<file path="config.mk">
export PLATFORM = asap7
export DESIGN_NAME = serial_deshift_flat
export DESIGN_NICKNAME = d
export VERILOG_FILES = /design/src/rtl/serial_deshift_if.sv /design/src/rtl/serial_deshift.sv /design/src/flat_wrapper.sv
export SDC_FILE = /design/constraint.sdc
export NUM_CORES = 1
export LEC_CHECK = 0
export ABC_CLOCK_PERIOD_IN_PS = 280
export BUFFER_PORTS_ARGS = -buffer_cell BUFx2_ASAP7_75t_R
export CORE_MARGIN = 2.5
export CORE_UTILIZATION = 55
export CORNER = BC
export CTS_BUF_LIST = BUFx16f_ASAP7_75t_R
export DETAILED_ROUTE_END_ITERATION = 10
export GPL_TIMING_DRIVEN = 0
export MAX_ROUTING_LAYER = M5
export PLACE_DENSITY = 0.89
export SYNTH_ARGS = -nofsm -noshare
export SYNTH_HDL_FRONTEND = slang
export SYNTH_SLANG_ARGS = --single-unit
export TNS_END_PERCENT = 100
</file>
<file path="constraint.sdc">
# times in ps, capacitances in fF
create_clock -name clk -period 280 [get_ports clk]
set_clock_uncertainty 20 [all_clocks]
set_input_delay 28 -clock clk [delete_from_list [all_inputs] [get_ports clk]]
set_output_delay 28 -clock clk [all_outputs]
set_load 2 [all_outputs]
</file>
<file path="src/rtl/serial_deshift_if.sv">
// Serial receive link plus parallel word output with valid/ready handshake.
interface serial_deshift_if #(parameter int n = 16);
  localparam int CW = $clog2(n);

  logic          ser_in;
  logic          ser_valid;
  logic          dir;
  logic          clear;
  logic          out_ready;
  logic [n-1:0]  data_out;
  logic          out_valid;
  logic          busy;
  logic [CW-1:0] bit_cnt;
  logic          overrun;

  modport master (
    output ser_in, ser_valid, dir, clear, out_ready,
    input  data_out, out_valid, busy, bit_cnt, overrun
  );

  modport slave (
    input  ser_in, ser_valid, dir, clear, out_ready,
    output data_out, out_valid, busy, bit_cnt, overrun
  );
endinterface

</file>
<file path="src/rtl/serial_deshift.sv">
// Serial-to-parallel receiver: assembles n serial bits (MSB- or LSB-first)
// into a word held in a single-entry output register with valid/ready.
module serial_deshift #(
  parameter int n = 16
) (
  input logic       clk,
  input logic       reset,
  serial_deshift_if.slave bus
);
  localparam int CW = $clog2(n);

  typedef enum logic {IDLE, RECV} state_t;

  state_t        state;
  logic [n-1:0]  sr;
  logic [n-1:0]  next_sr;
  logic [CW-1:0] bit_cnt;
  logic          dir_lat;
  logic          cur_dir;
  logic [n-1:0]  data_out;
  logic          out_valid;
  logic          overrun;
  logic          last_bit;
  logic          can_load;

  // The first bit of a word follows the live dir; later bits the latched one.
  always_comb begin
    cur_dir  = (state == IDLE) ? bus.dir : dir_lat;
    next_sr  = cur_dir ? {bus.ser_in, sr[n-1:1]} : {sr[n-2:0], bus.ser_in};
    last_bit = (bit_cnt == CW'(n-1));
    can_load = !out_valid || bus.out_ready;
  end

  always_ff @(posedge clk) begin
    if (reset) begin
      state     <= IDLE;
      sr        <= '0;
      bit_cnt   <= '0;
      dir_lat   <= 1'b0;
      data_out  <= '0;
      out_valid <= 1'b0;
      overrun   <= 1'b0;
    end else begin
      if (out_valid && bus.out_ready)
        out_valid <= 1'b0;

      if (bus.clear) begin
        state   <= IDLE;
        bit_cnt <= '0;
        overrun <= 1'b0;
      end else if (bus.ser_valid) begin
        sr <= next_sr;
        if (state == IDLE)
          dir_lat <= bus.dir;
        if (last_bit) begin
          state   <= IDLE;
          bit_cnt <= '0;
          // A word finishing into a full, unconsumed holding register is lost.
          if (can_load) begin
            data_out  <= next_sr;
            out_valid <= 1'b1;
          end else begin
            overrun <= 1'b1;
          end
        end else begin
          state   <= RECV;
          bit_cnt <= bit_cnt + 1'b1;
        end
      end
    end
  end

  assign bus.data_out  = data_out;
  assign bus.out_valid = out_valid;
  assign bus.busy      = (state == RECV);
  assign bus.bit_cnt   = bit_cnt;
  assign bus.overrun   = overrun;
endmodule

</file>
<file path="src/flat_wrapper.sv">
// flat-port wrapper written by rule: the top's interface ports become plain ports
module serial_deshift_flat 
#(
  parameter int n = 16
)
  (clk, reset, bus_ser_in, bus_ser_valid, bus_dir, bus_clear, bus_out_ready, bus_data_out, bus_out_valid, bus_busy, bus_bit_cnt, bus_overrun);
  serial_deshift_if #(.n(n)) bus_i ();
  input logic clk;
  input logic reset;
  input wire logic [$bits(bus_i.ser_in)-1:0] bus_ser_in;
  input wire logic [$bits(bus_i.ser_valid)-1:0] bus_ser_valid;
  input wire logic [$bits(bus_i.dir)-1:0] bus_dir;
  input wire logic [$bits(bus_i.clear)-1:0] bus_clear;
  input wire logic [$bits(bus_i.out_ready)-1:0] bus_out_ready;
  output wire logic [$bits(bus_i.data_out)-1:0] bus_data_out;
  output wire logic [$bits(bus_i.out_valid)-1:0] bus_out_valid;
  output wire logic [$bits(bus_i.busy)-1:0] bus_busy;
  output wire logic [$bits(bus_i.bit_cnt)-1:0] bus_bit_cnt;
  output wire logic [$bits(bus_i.overrun)-1:0] bus_overrun;
  assign bus_i.ser_in = bus_ser_in;
  assign bus_i.ser_valid = bus_ser_valid;
  assign bus_i.dir = bus_dir;
  assign bus_i.clear = bus_clear;
  assign bus_i.out_ready = bus_out_ready;
  assign bus_data_out = bus_i.data_out;
  assign bus_out_valid = bus_i.out_valid;
  assign bus_busy = bus_i.busy;
  assign bus_bit_cnt = bus_i.bit_cnt;
  assign bus_overrun = bus_i.overrun;
  serial_deshift #(.n(n)) u_core (.clk(clk), .reset(reset), .bus(bus_i));
endmodule
</file>
==> impl_metrics.csv, run 1 <==
group,metric,value,unit
run_status,outcome,"complete, no violations",
route,routed_wl,535,microns
logic_synthesis,synth_nets,228,
cts,cts_tree,"built",
finish,fill_cells,236,
route,drtIter0Drc,22,
critical_path,worstRegToRegCells,6,
placed_design,dp.cells,299,
grt,grt_pass1_wl,885,microns
sta,slew_viol_final,0,
min_path,hold_class,"in -> reg",
route,vias,1900,
cts,clk_latency,32,ps
finish,num_antenna_cells,0,
logic_synthesis,synthTopCellsByArea,"DFFHQNx1 (42%), AND3x1 (10%), AOI21x1 (7.2%)",
critical_path,worst_ep_arrival_time,208,ps
logic_synthesis,yosys_most_used_dff,"DFFHQNx1",
route,wl_m4,57,microns
critical_path,crit_fanout,10,
sta,hold_viol,0,
logic_synthesis,synth-seq-cells,40,
placed_design,post-place-ws,71.9,ps
sta,fmax,4860,MHz
sta,fin_crit,206,ps
sta,rsz0062_at_grt,"no",
sta,slew_headroom,81.9,%
logic_synthesis,ys_async_sr_fraction,0,%
logic_synthesis,synth.top_cell.area_share,42.1,%
critical_path,r2r_start,"u_core.bus.bit_cnt[3]",
critical_path,r2r-end,"u_core.bus.data_out[14]",
critical_path,startpoint,"u_core.bus.bit_cnt[3]",
finish,multi_input_area,13.0,sq um
finish,fin_nets,267,
sta,setup_slack,74.3,ps
grt,overflow,0,
route,firstDrtPassIters,3,
sta,worst_pin_slew,58.0,ps
floorplanning,die_w,12.1,microns
logic_synthesis,yosys_warnings,1,
logic_synthesis,synth.distinct_cells,23,
critical_path,crit_type,"reg -> reg",
floorplanning,start_util,58.4,%
logic_synthesis,yosysTopAreaCell,"DFFHQNx1",
route,m3WireLength,256,microns
placed_design,routabilityCongestion,0.544,
logic_synthesis,netlist_instances,221,
route,wire_per_inst,1.72,microns
logic_synthesis,ys_top_cells_by_count,"INVx1 (42), DFFHQNx1 (40), AND3x1 (33)",
placed_design,portBuffers,28,
sta,fin_tns_setup,0,ps
pwr,power_density,16100,mW/mm^2
job,drv_cap,0,
logic_synthesis,synth_area,27.7,sq um
route,via_per_inst,6.11,
logic_synthesis,yosysMostFrequentCell,"INVx1",
finish,fin_cells,311,
sta,period_share,73.5,%
finish,regArea,11.7,sq um
sta,setup_viol,0,
cts,ctsResizeCount,0,
cts,cts.path.max_buffers,2,
critical_path,r2r_slack,74,ps
cts,cts-root-buf,"BUFx16f",
critical_path,end_kind,"flip-flop",
critical_path,worstSetupEndpoint,"u_core.bus.data_out[14]",
floorplanning,fp.dieH,12.1,microns
cts,clkSinkCount,40,
finish,layout-drive-gt1-share,29.9,%
cts,path_clk_slew,8,ps
route,ant_nets,0,
cts,h-tree-depth,2,
grt,grt_max_degree,13,
logic_synthesis,avgSynthCellArea,0.125,sq um
critical_path,crit_required,282,ps
finish,area_growth,20.1,%
route,dr.max_layer_used,"M5",
route,route.detailed.drc,0,
floorplanning,core_area,47.4,sq um
cts,numCtsBuffers,5,
placed_design,dp_hpwl,413,microns
pwr,p_leak,0.0212,uW
logic_synthesis,yosysSeqAreaShare,42.1,%
floorplanning,ios,30,
floorplanning,die_area,146,sq um
grt,grt_use_total,6.04,%
floorplanning,num_rows,25,
grt,grt_pass1_vias,1837,
critical_path,cp-start-kind,"flip-flop",
pwr,ir_drop,4.86,mV
route,drt-m2-wl,192,microns
## stage by stage
stage / instance area (sq um) / power, uW / utilization [%] / hold slack, ps
after floorplan: 27.7 / 276 / - / 3.26
after global placement: 31.2 / 283 / 65.8 / 20.3
after detailed placement: 31.2 / 284 / 65.8 / 20.9
after CTS: 33.2 / 537 / 70.2 / 7.61
after global routing: 33.2 / 547 / 70.2 / 9.23
final: 33.2 / 536 / 70.2 / 7.88
## state kept, by name, summed over array words and instances (netlist names)
name                  cells
u_core.bus.out_valid      1
u_core.bus.data_out      16
u_core.bus.busy           1
u_core.bus.overrun        1
u_core.dir_lat            1
u_core.sr                16
u_core.bus.bit_cnt        4
## worst min-delay path by stage
| stage | startpoint | endpoint | slack (ps) | cells past startpoint |
|---|---|---|---|---|
| floorplan | bus_clear | u_core.bus.overrun | 3 | 1 |
| global placement | u_core.bus.overrun | u_core.bus.overrun | 20 | 1 |
| detailed placement | bus_clear | u_core.bus.overrun | 21 | 2 |
| CTS | reset | u_core.bus.bit_cnt[1] | 8 | 3 |
| global route | bus_out_ready | u_core.bus.out_valid | 9 | 4 |
| finish | reset | u_core.bus.bit_cnt[1] | 8 | 3 |
## routing by layer
metal / global-route usage [%] / vias up
M1: - / 805
M2: 9.37 / 974
M5: 2.25 / 0
M7: - / -
M3: 8.99 / 96
M6: - / 0
M4: 2.07 / 25
## logic make-up after synthesis
group | synth area share (%)
AND/OR/NAND/NOR | 21.9
buffers and inverters | 10.9
AO/OA/AOI/OAI | 25.0
flip-flops | 42.1
## area by class of cell
class	instances	area share [%]
plain buffers	13	3.55
clock buffers	5	4.82
clock inverters	3	0.526
inverters	42	5.53
multi-input cells	126	39.1
flip-flops and latches	40	35.1
well taps	50	4.39
repair buffers	32	7.02
## critical path, cell delays in order, from the launching register on
cell and delay [ps]:
DFFHQNx1 45, OR2x2 20, OR5x1 34, BUFx6f 17, NOR3x1 19, BUFx6f 20, AO22x2 17
## cells in the final DEF, fill, tap and decap left out
master	instances
INVx1	42
BUFx2	41
DFFHQNx1	40
AND3x1	33
AO21x1	19
AOI21x1	17
NOR2x1	17
AO22x2	12
NAND2x1	5
OA21x2	5
BUFx16f	5
OR2x2	3
BUFx6f	3
AOI211x1	3
INVx2	3
OR3x1	2
OA211x2	2
AO22x1	2
NAND2x2	1
BUFx3	1
OR5x1	1
OR2x6	1
NOR3x1	1
OR4x1	1
OR2x4	1
## repair_timing
action,in CTS,in global routing
hold buffers,4,0
hold endpoints to repair,3,0
setup buffers,0,0
## power by group
group	total (uW)	internal (uW)	switching (uW)	leakage, uW
Clock	255	166	89.4	0.00173
Sequential	230	224	5.12	0.00657
Combinational	51.0	21.2	29.7	0.0129
No activity file was read; power rests on OpenSTA's default activity.
==> inputs of run 2 (changes only) <==
--- a/config.mk
+++ b/config.mk
@@ -5,7 +5,7 @@
 export SDC_FILE = /design/constraint.sdc
 export NUM_CORES = 1
 export LEC_CHECK = 0
-export ABC_CLOCK_PERIOD_IN_PS = 280
+export ABC_CLOCK_PERIOD_IN_PS = 190
 export BUFFER_PORTS_ARGS = -buffer_cell BUFx2_ASAP7_75t_R
 export CORE_MARGIN = 2.5
 export CORE_UTILIZATION = 55
==> constraint.sdc (replaced) <==
# times in ps, capacitances in fF
create_clock -name clk -period 190 [get_ports clk]
set_clock_uncertainty 20 [all_clocks]
set_input_delay 19 -clock clk [delete_from_list [all_inputs] [get_ports clk]]
set_output_delay 19 -clock clk [all_outputs]
set_load 2 [all_outputs]
==> impl_metrics.csv, run 2 (same netlist as run 1, synthesis figures left out) <==
group,metric,value,unit
pwr,p_leak,0.0218,uW
route,drt-m2-wl,200,microns
floorplanning,num_rows,25,
cts,cts_tree,"built",
placed_design,dp_hpwl,397,microns
critical_path,r2r_slack,4,ps
sta,worst_pin_slew,54.7,ps
cts,numCtsBuffers,5,
critical_path,cp_slowest_cell,"DFFHQNx1",
finish,multi_input_area,13.1,sq um
critical_path,crit_required,196,ps
sta,period_share,97.9,%
grt,grt_use_total,5.91,%
route,ant_nets,0,
critical_path,r2r_start,"u_core.bus.bit_cnt[3]",
route,dr.max_layer_used,"M5",
route,m3WireLength,250,microns
sta,fmax,5370,MHz
route,drtIter0Drc,45,
run_status,outcome,"complete, no violations",
job,drv_cap,0,
finish,layout-drive-gt1-share,31.3,%
critical_path,crit_fanout,10,
finish,fill_cells,218,
finish,regArea,11.7,sq um
pwr,power_density,23500,mW/mm^2
pwr,power,794,uW
cts,clk_latency,32,ps
cts,cts.path.max_buffers,2,
sta,hold_viol,0,
critical_path,cpPeakStageDelay,38,ps
sta,fin_crit,186,ps
critical_path,startpoint,"u_core.bus.bit_cnt[3]",
route,via_per_inst,6.07,
finish,fin_cells,315,
placed_design,routabilityCongestion,0.534,
critical_path,worstPathCellList,"OR2x2 -> OR5x1 -> BUFx6f -> OR2x6 -> BUFx6f -> AO22x2",
critical_path,cp-start-kind,"flip-flop",
grt,grt_pass1_wl,872,microns
pwr,ir_drop,6.98,mV
finish,num_antenna_cells,0,
placed_design,place_area,31.3,sq um
route,firstDrtPassIters,4,
placed_design,dp.cells,299,
floorplanning,start_util,58.4,%
finish,fin_nets,271,
cts,clkSinkCount,40,
critical_path,worstSetupEndpoint,"u_core.bus.data_out[8]",
route,vias,1912,
cts,path_clk_slew,9,ps
sta,slew_viol_final,0,
route,routed_wl,534,microns
finish,layout_common_cells,"INVx1 (42), BUFx2 (40), DFFHQNx1 (40)",
finish,top_regs,"u_core.bus.data_out (16), u_core.sr (16), u_core.bus.bit_cnt (4)",
grt,grt_max_degree,13,
floorplanning,die_w,12.1,microns
critical_path,worstRegToRegCells,6,
sta,slew_headroom,82.9,%
critical_path,end_kind,"flip-flop",
cts,h-tree-depth,2,
grt,grt_pass1_vias,1773,
finish,design_area,33.8,sq um
floorplanning,core_area,47.4,sq um
finish,mostFrequentLayoutCell,"INVx1",
floorplanning,die_area,146,sq um
route,route.detailed.drc,0,
finish,area_growth,22.0,%
route,wire_per_inst,1.70,microns
critical_path,crit_type,"reg -> reg",
critical_path,worst_ep_arrival_time,192,ps
critical_path,crit_path_frequent_cell,"BUFx6f",
floorplanning,fp.dieH,12.1,microns
critical_path,r2r-end,"u_core.bus.data_out[8]",
floorplanning,ios,30,
sta,setup_viol,0,
grt,overflow,0,
placed_design,portBuffers,28,
route,wl_m4,59,microns
cts,cts-root-buf,"BUFx16f",
min_path,hold_class,"in -> reg",
-- run 2: area by class of cell --
class	instances	share of cell area [%]
multi-input combinational	126	38.9
clock buffer	5	4.75
buffer	13	3.63
clock inverter	3	0.518
sequential	40	34.5
tap	50	4.32
timing repair buffer	36	7.94
inverter	42	5.44
-- run 2: per-stage QoR --
stage / hold WS (ps) / setup WS [ps] / utilization (%) / setup TNS [ps]
after floorplan: -5.74 / -0.765 / - / -1.76
after global placement: 11.7 / -6.91 / 66.1 / -76.8
after detailed placement: 12.9 / -7.65 / 66.1 / -82.9
after CTS: 0.234 / 1.65 / 70.7 / 0
after global routing: 0.328 / -0.121 / 71.3 / -0.121
final: 0.0854 / 3.90 / 71.3 / 0
-- run 2: report_power, final --
group / switching, uW / total, uW / leakage (uW) / internal [uW]
Combinational: 44.4 / 77.5 / 0.0135 / 33.1
Clock: 135 / 379 / 0.00173 / 244
Sequential: 7.45 / 338 / 0.00657 / 331
Total: 186 / 794 / 0.0218 / 608
-- run 2: worst min path at each step --
stage	from	end	slack (ps)	depth (start not counted)
2_1_floorplan	bus_clear	u_core.bus.overrun	-6	1
3_3_place_gp	bus_clear	u_core.bus.overrun	12	2
3_5_place_dp	bus_clear	u_core.bus.overrun	13	2
4_1_cts	bus_ser_valid	u_core.bus.bit_cnt[0]	0.2	3
5_1_grt	bus_ser_valid	u_core.bus.bit_cnt[0]	0.3	3
6_report	bus_ser_valid	u_core.bus.bit_cnt[0]	0.09	3
-- run 2: critical path, delay by kind of cell, from the launching register on --
family / cells / cell delay [ps]
flops: 1 / 38
compound gates: 1 / 19
simple gates: 3 / 68
buf+inv: 2 / 33
-- run 2: routing by layer --
layer	vias up	global-route usage, %
M1	812	-
M2	980	9.76
M3	98	8.48
M4	22	1.83
M5	0	2.11
M6	0	-
M7	-	-
-- run 2: timing repair --
item / in CTS / in global routing
hold buffers: 4 / 0
hold endpoints to repair: 7 / 0
setup buffers: 1 / 3
endpoints found under the setup margin: 12 / 16
pin swaps: 0 / 1
resized for setup: 1 / 1
==> inputs of run 3 (changes only) <==
--- a/config.mk
+++ b/config.mk
@@ -15,6 +15,7 @@
 export GPL_TIMING_DRIVEN = 0
 export MAX_ROUTING_LAYER = M5
 export PLACE_DENSITY = 0.89
+export REMOVE_ABC_BUFFERS = 1
 export SYNTH_ARGS = -nofsm -noshare
 export SYNTH_HDL_FRONTEND = slang
 export SYNTH_SLANG_ARGS = --single-unit
==> impl_metrics.csv, run 3 (same netlist as run 1, synthesis figures left out) <==
group,metric,value,unit
critical_path,crit_required,196,ps
pwr,power,793,uW
min_path,holdCritStartpoint,"bus_ser_valid",
finish,layout-drive-gt1-share,30.6,%
cts,cts-root-buf,"BUFx16f",
placed_design,routabilityCongestion,0.538,
route,drtIter0Drc,40,
route,routed_wl,532,microns
sta,worst_pin_slew,114,ps
run_status,outcome,"complete, no violations",
cts,path_clk_slew,10,ps
grt,overflow,0,
floorplanning,start_util,58.4,%
grt,grt_max_degree,25,
placed_design,dp_hpwl,344,microns
placed_design,portBuffers,29,
cts,cts.path.max_buffers,2,
critical_path,r2r-end,"u_core.bus.data_out[6]",
sta,slew_viol_final,0,
critical_path,r2r_start,"u_core.bus.bit_cnt[3]",
sta,fin_tns_setup,0,ps
pwr,ir_drop,6.06,mV
sta,setup_viol,0,
route,firstDrtPassIters,3,
critical_path,crit_type,"reg -> reg",
sta,fmax,5290,MHz
critical_path,end_kind,"flip-flop",
finish,top_regs,"u_core.bus.data_out (16), u_core.sr (16), u_core.bus.bit_cnt (4)",
route,vias,1936,
critical_path,worst_ep_arrival_time,196,ps
finish,fin_nets,264,
finish,num_antenna_cells,0,
floorplanning,die_w,12.1,microns
floorplanning,fp.dieH,12.1,microns
cts,numCtsBuffers,5,
grt,grt_pass1_wl,882,microns
job,drv_cap,0,
grt,grt_use_total,5.98,%
sta,period_share,99.6,%
min_path,hold_depth,3,
route,ant_nets,0,
finish,area_growth,20.8,%
critical_path,r2r_slack,0.8,ps
route,route.detailed.drc,0,
critical_path,crit_fanout,14,
min_path,min_to,"u_core.bus.bit_cnt[0]",
pwr,p_leak,0.0210,uW
sta,hold_viol,0,
finish,layout_common_cells,"INVx1 (41), DFFHQNx1 (40), BUFx2 (35)",
finish,mostFrequentLayoutCell,"INVx1",
route,via_per_inst,6.29,
floorplanning,core_area,47.4,sq um
cts,clk_latency,33,ps
critical_path,cp-start-kind,"flip-flop",
sta,slew_headroom,64.5,%
cts,cts_tree,"built",
route,wire_per_inst,1.73,microns
floorplanning,ios,30,
critical_path,worstRegToRegCells,4,
cts,clkSinkCount,40,
floorplanning,die_area,146,sq um
cts,h-tree-depth,2,
grt,grt_pass1_vias,1868,
sta,rsz0062_at_grt,"yes",
pwr,power_density,23700,mW/mm^2
sta,fin_crit,189,ps
floorplanning,num_rows,25,
min_path,hold_class,"in -> reg",
-- run 3: cell count changes in the layout (fill, tap and decap cells not counted), sizes merged --
cell,delta
BUF,-8
NOR3,+1
-- run 3: timing repair --
item / CTS / global route
endpoints found under the hold margin: 7 / 0
gates cloned: 1 / 0
hold buffers: 6 / 0
setup buffers: 6 / 0
resized for setup: 4 / 3
setup endpoints to repair: 33 / 20
pin swaps: 2 / 1
-- run 3: critical path, cell delays in order, from the launching register on --
cell and delay (ps):
DFFHQNx1 38, OR2x2 19, OR5x2 48, OR2x6 30, AO22x2 22
-- run 3: final cells by class --
type,count,area [sq um]
Clock buffer,5,1.60
Clock inverter,3,0.175
Fill cell,233,14.0
Inverter,42,1.87
Multi-Input combinational cell,127,13.5
Sequential cell,40,11.7
Tap cell,50,1.46
Timing Repair Buffer,41,3.13
-- run 3: how the worst max path moves through the flow --
stage,from,slack (ps),end,cells after the start
2_1_floorplan,u_core.bus.bit_cnt[3],-16,u_core.bus.data_out[1],4
3_3_place_gp,reset,-48,u_core.sr[6],4
3_5_place_dp,reset,-48,u_core.sr[6],4
4_1_cts,u_core.bus.bit_cnt[3],5,u_core.bus.data_out[10],4
5_1_grt,u_core.bus.bit_cnt[3],-0.4,u_core.bus.data_out[2],4
6_report,u_core.bus.bit_cnt[3],0.8,u_core.bus.data_out[6],4
-- run 3: through the flow --
step           utilization [%]  worst slack (ps)  cell area [sq um]  instances  hold WS, ps
6_report                  70.5             0.834               33.4        308        0.684
5_1_grt                   70.5            -0.370               33.4        308         1.33
4_1_cts                   70.2              5.07               33.2        308        0.111
3_5_place_dp              63.4             -48.4               30.1        287         11.0
3_3_place_gp              63.4             -48.2               30.1        287         11.2
2_1_floorplan                -             -16.1               26.5        208        -6.27
-- run 3: report_power, final --
part	leakage (uW)	internal, uW	switching, uW
combinational	0.0127	32.2	44.5
sequential	0.00657	330	7.40
clock	0.00173	244	134
-- run 3: metal layers --
layer	GRT usage, %	routed length [microns]	vias to the layer above
M7	-	0	-
M2	8.82	185	1004
M3	8.99	263	109
M4	2.90	62	23
M1	-	-	800
M5	1.76	21	0
M6	-	0	0
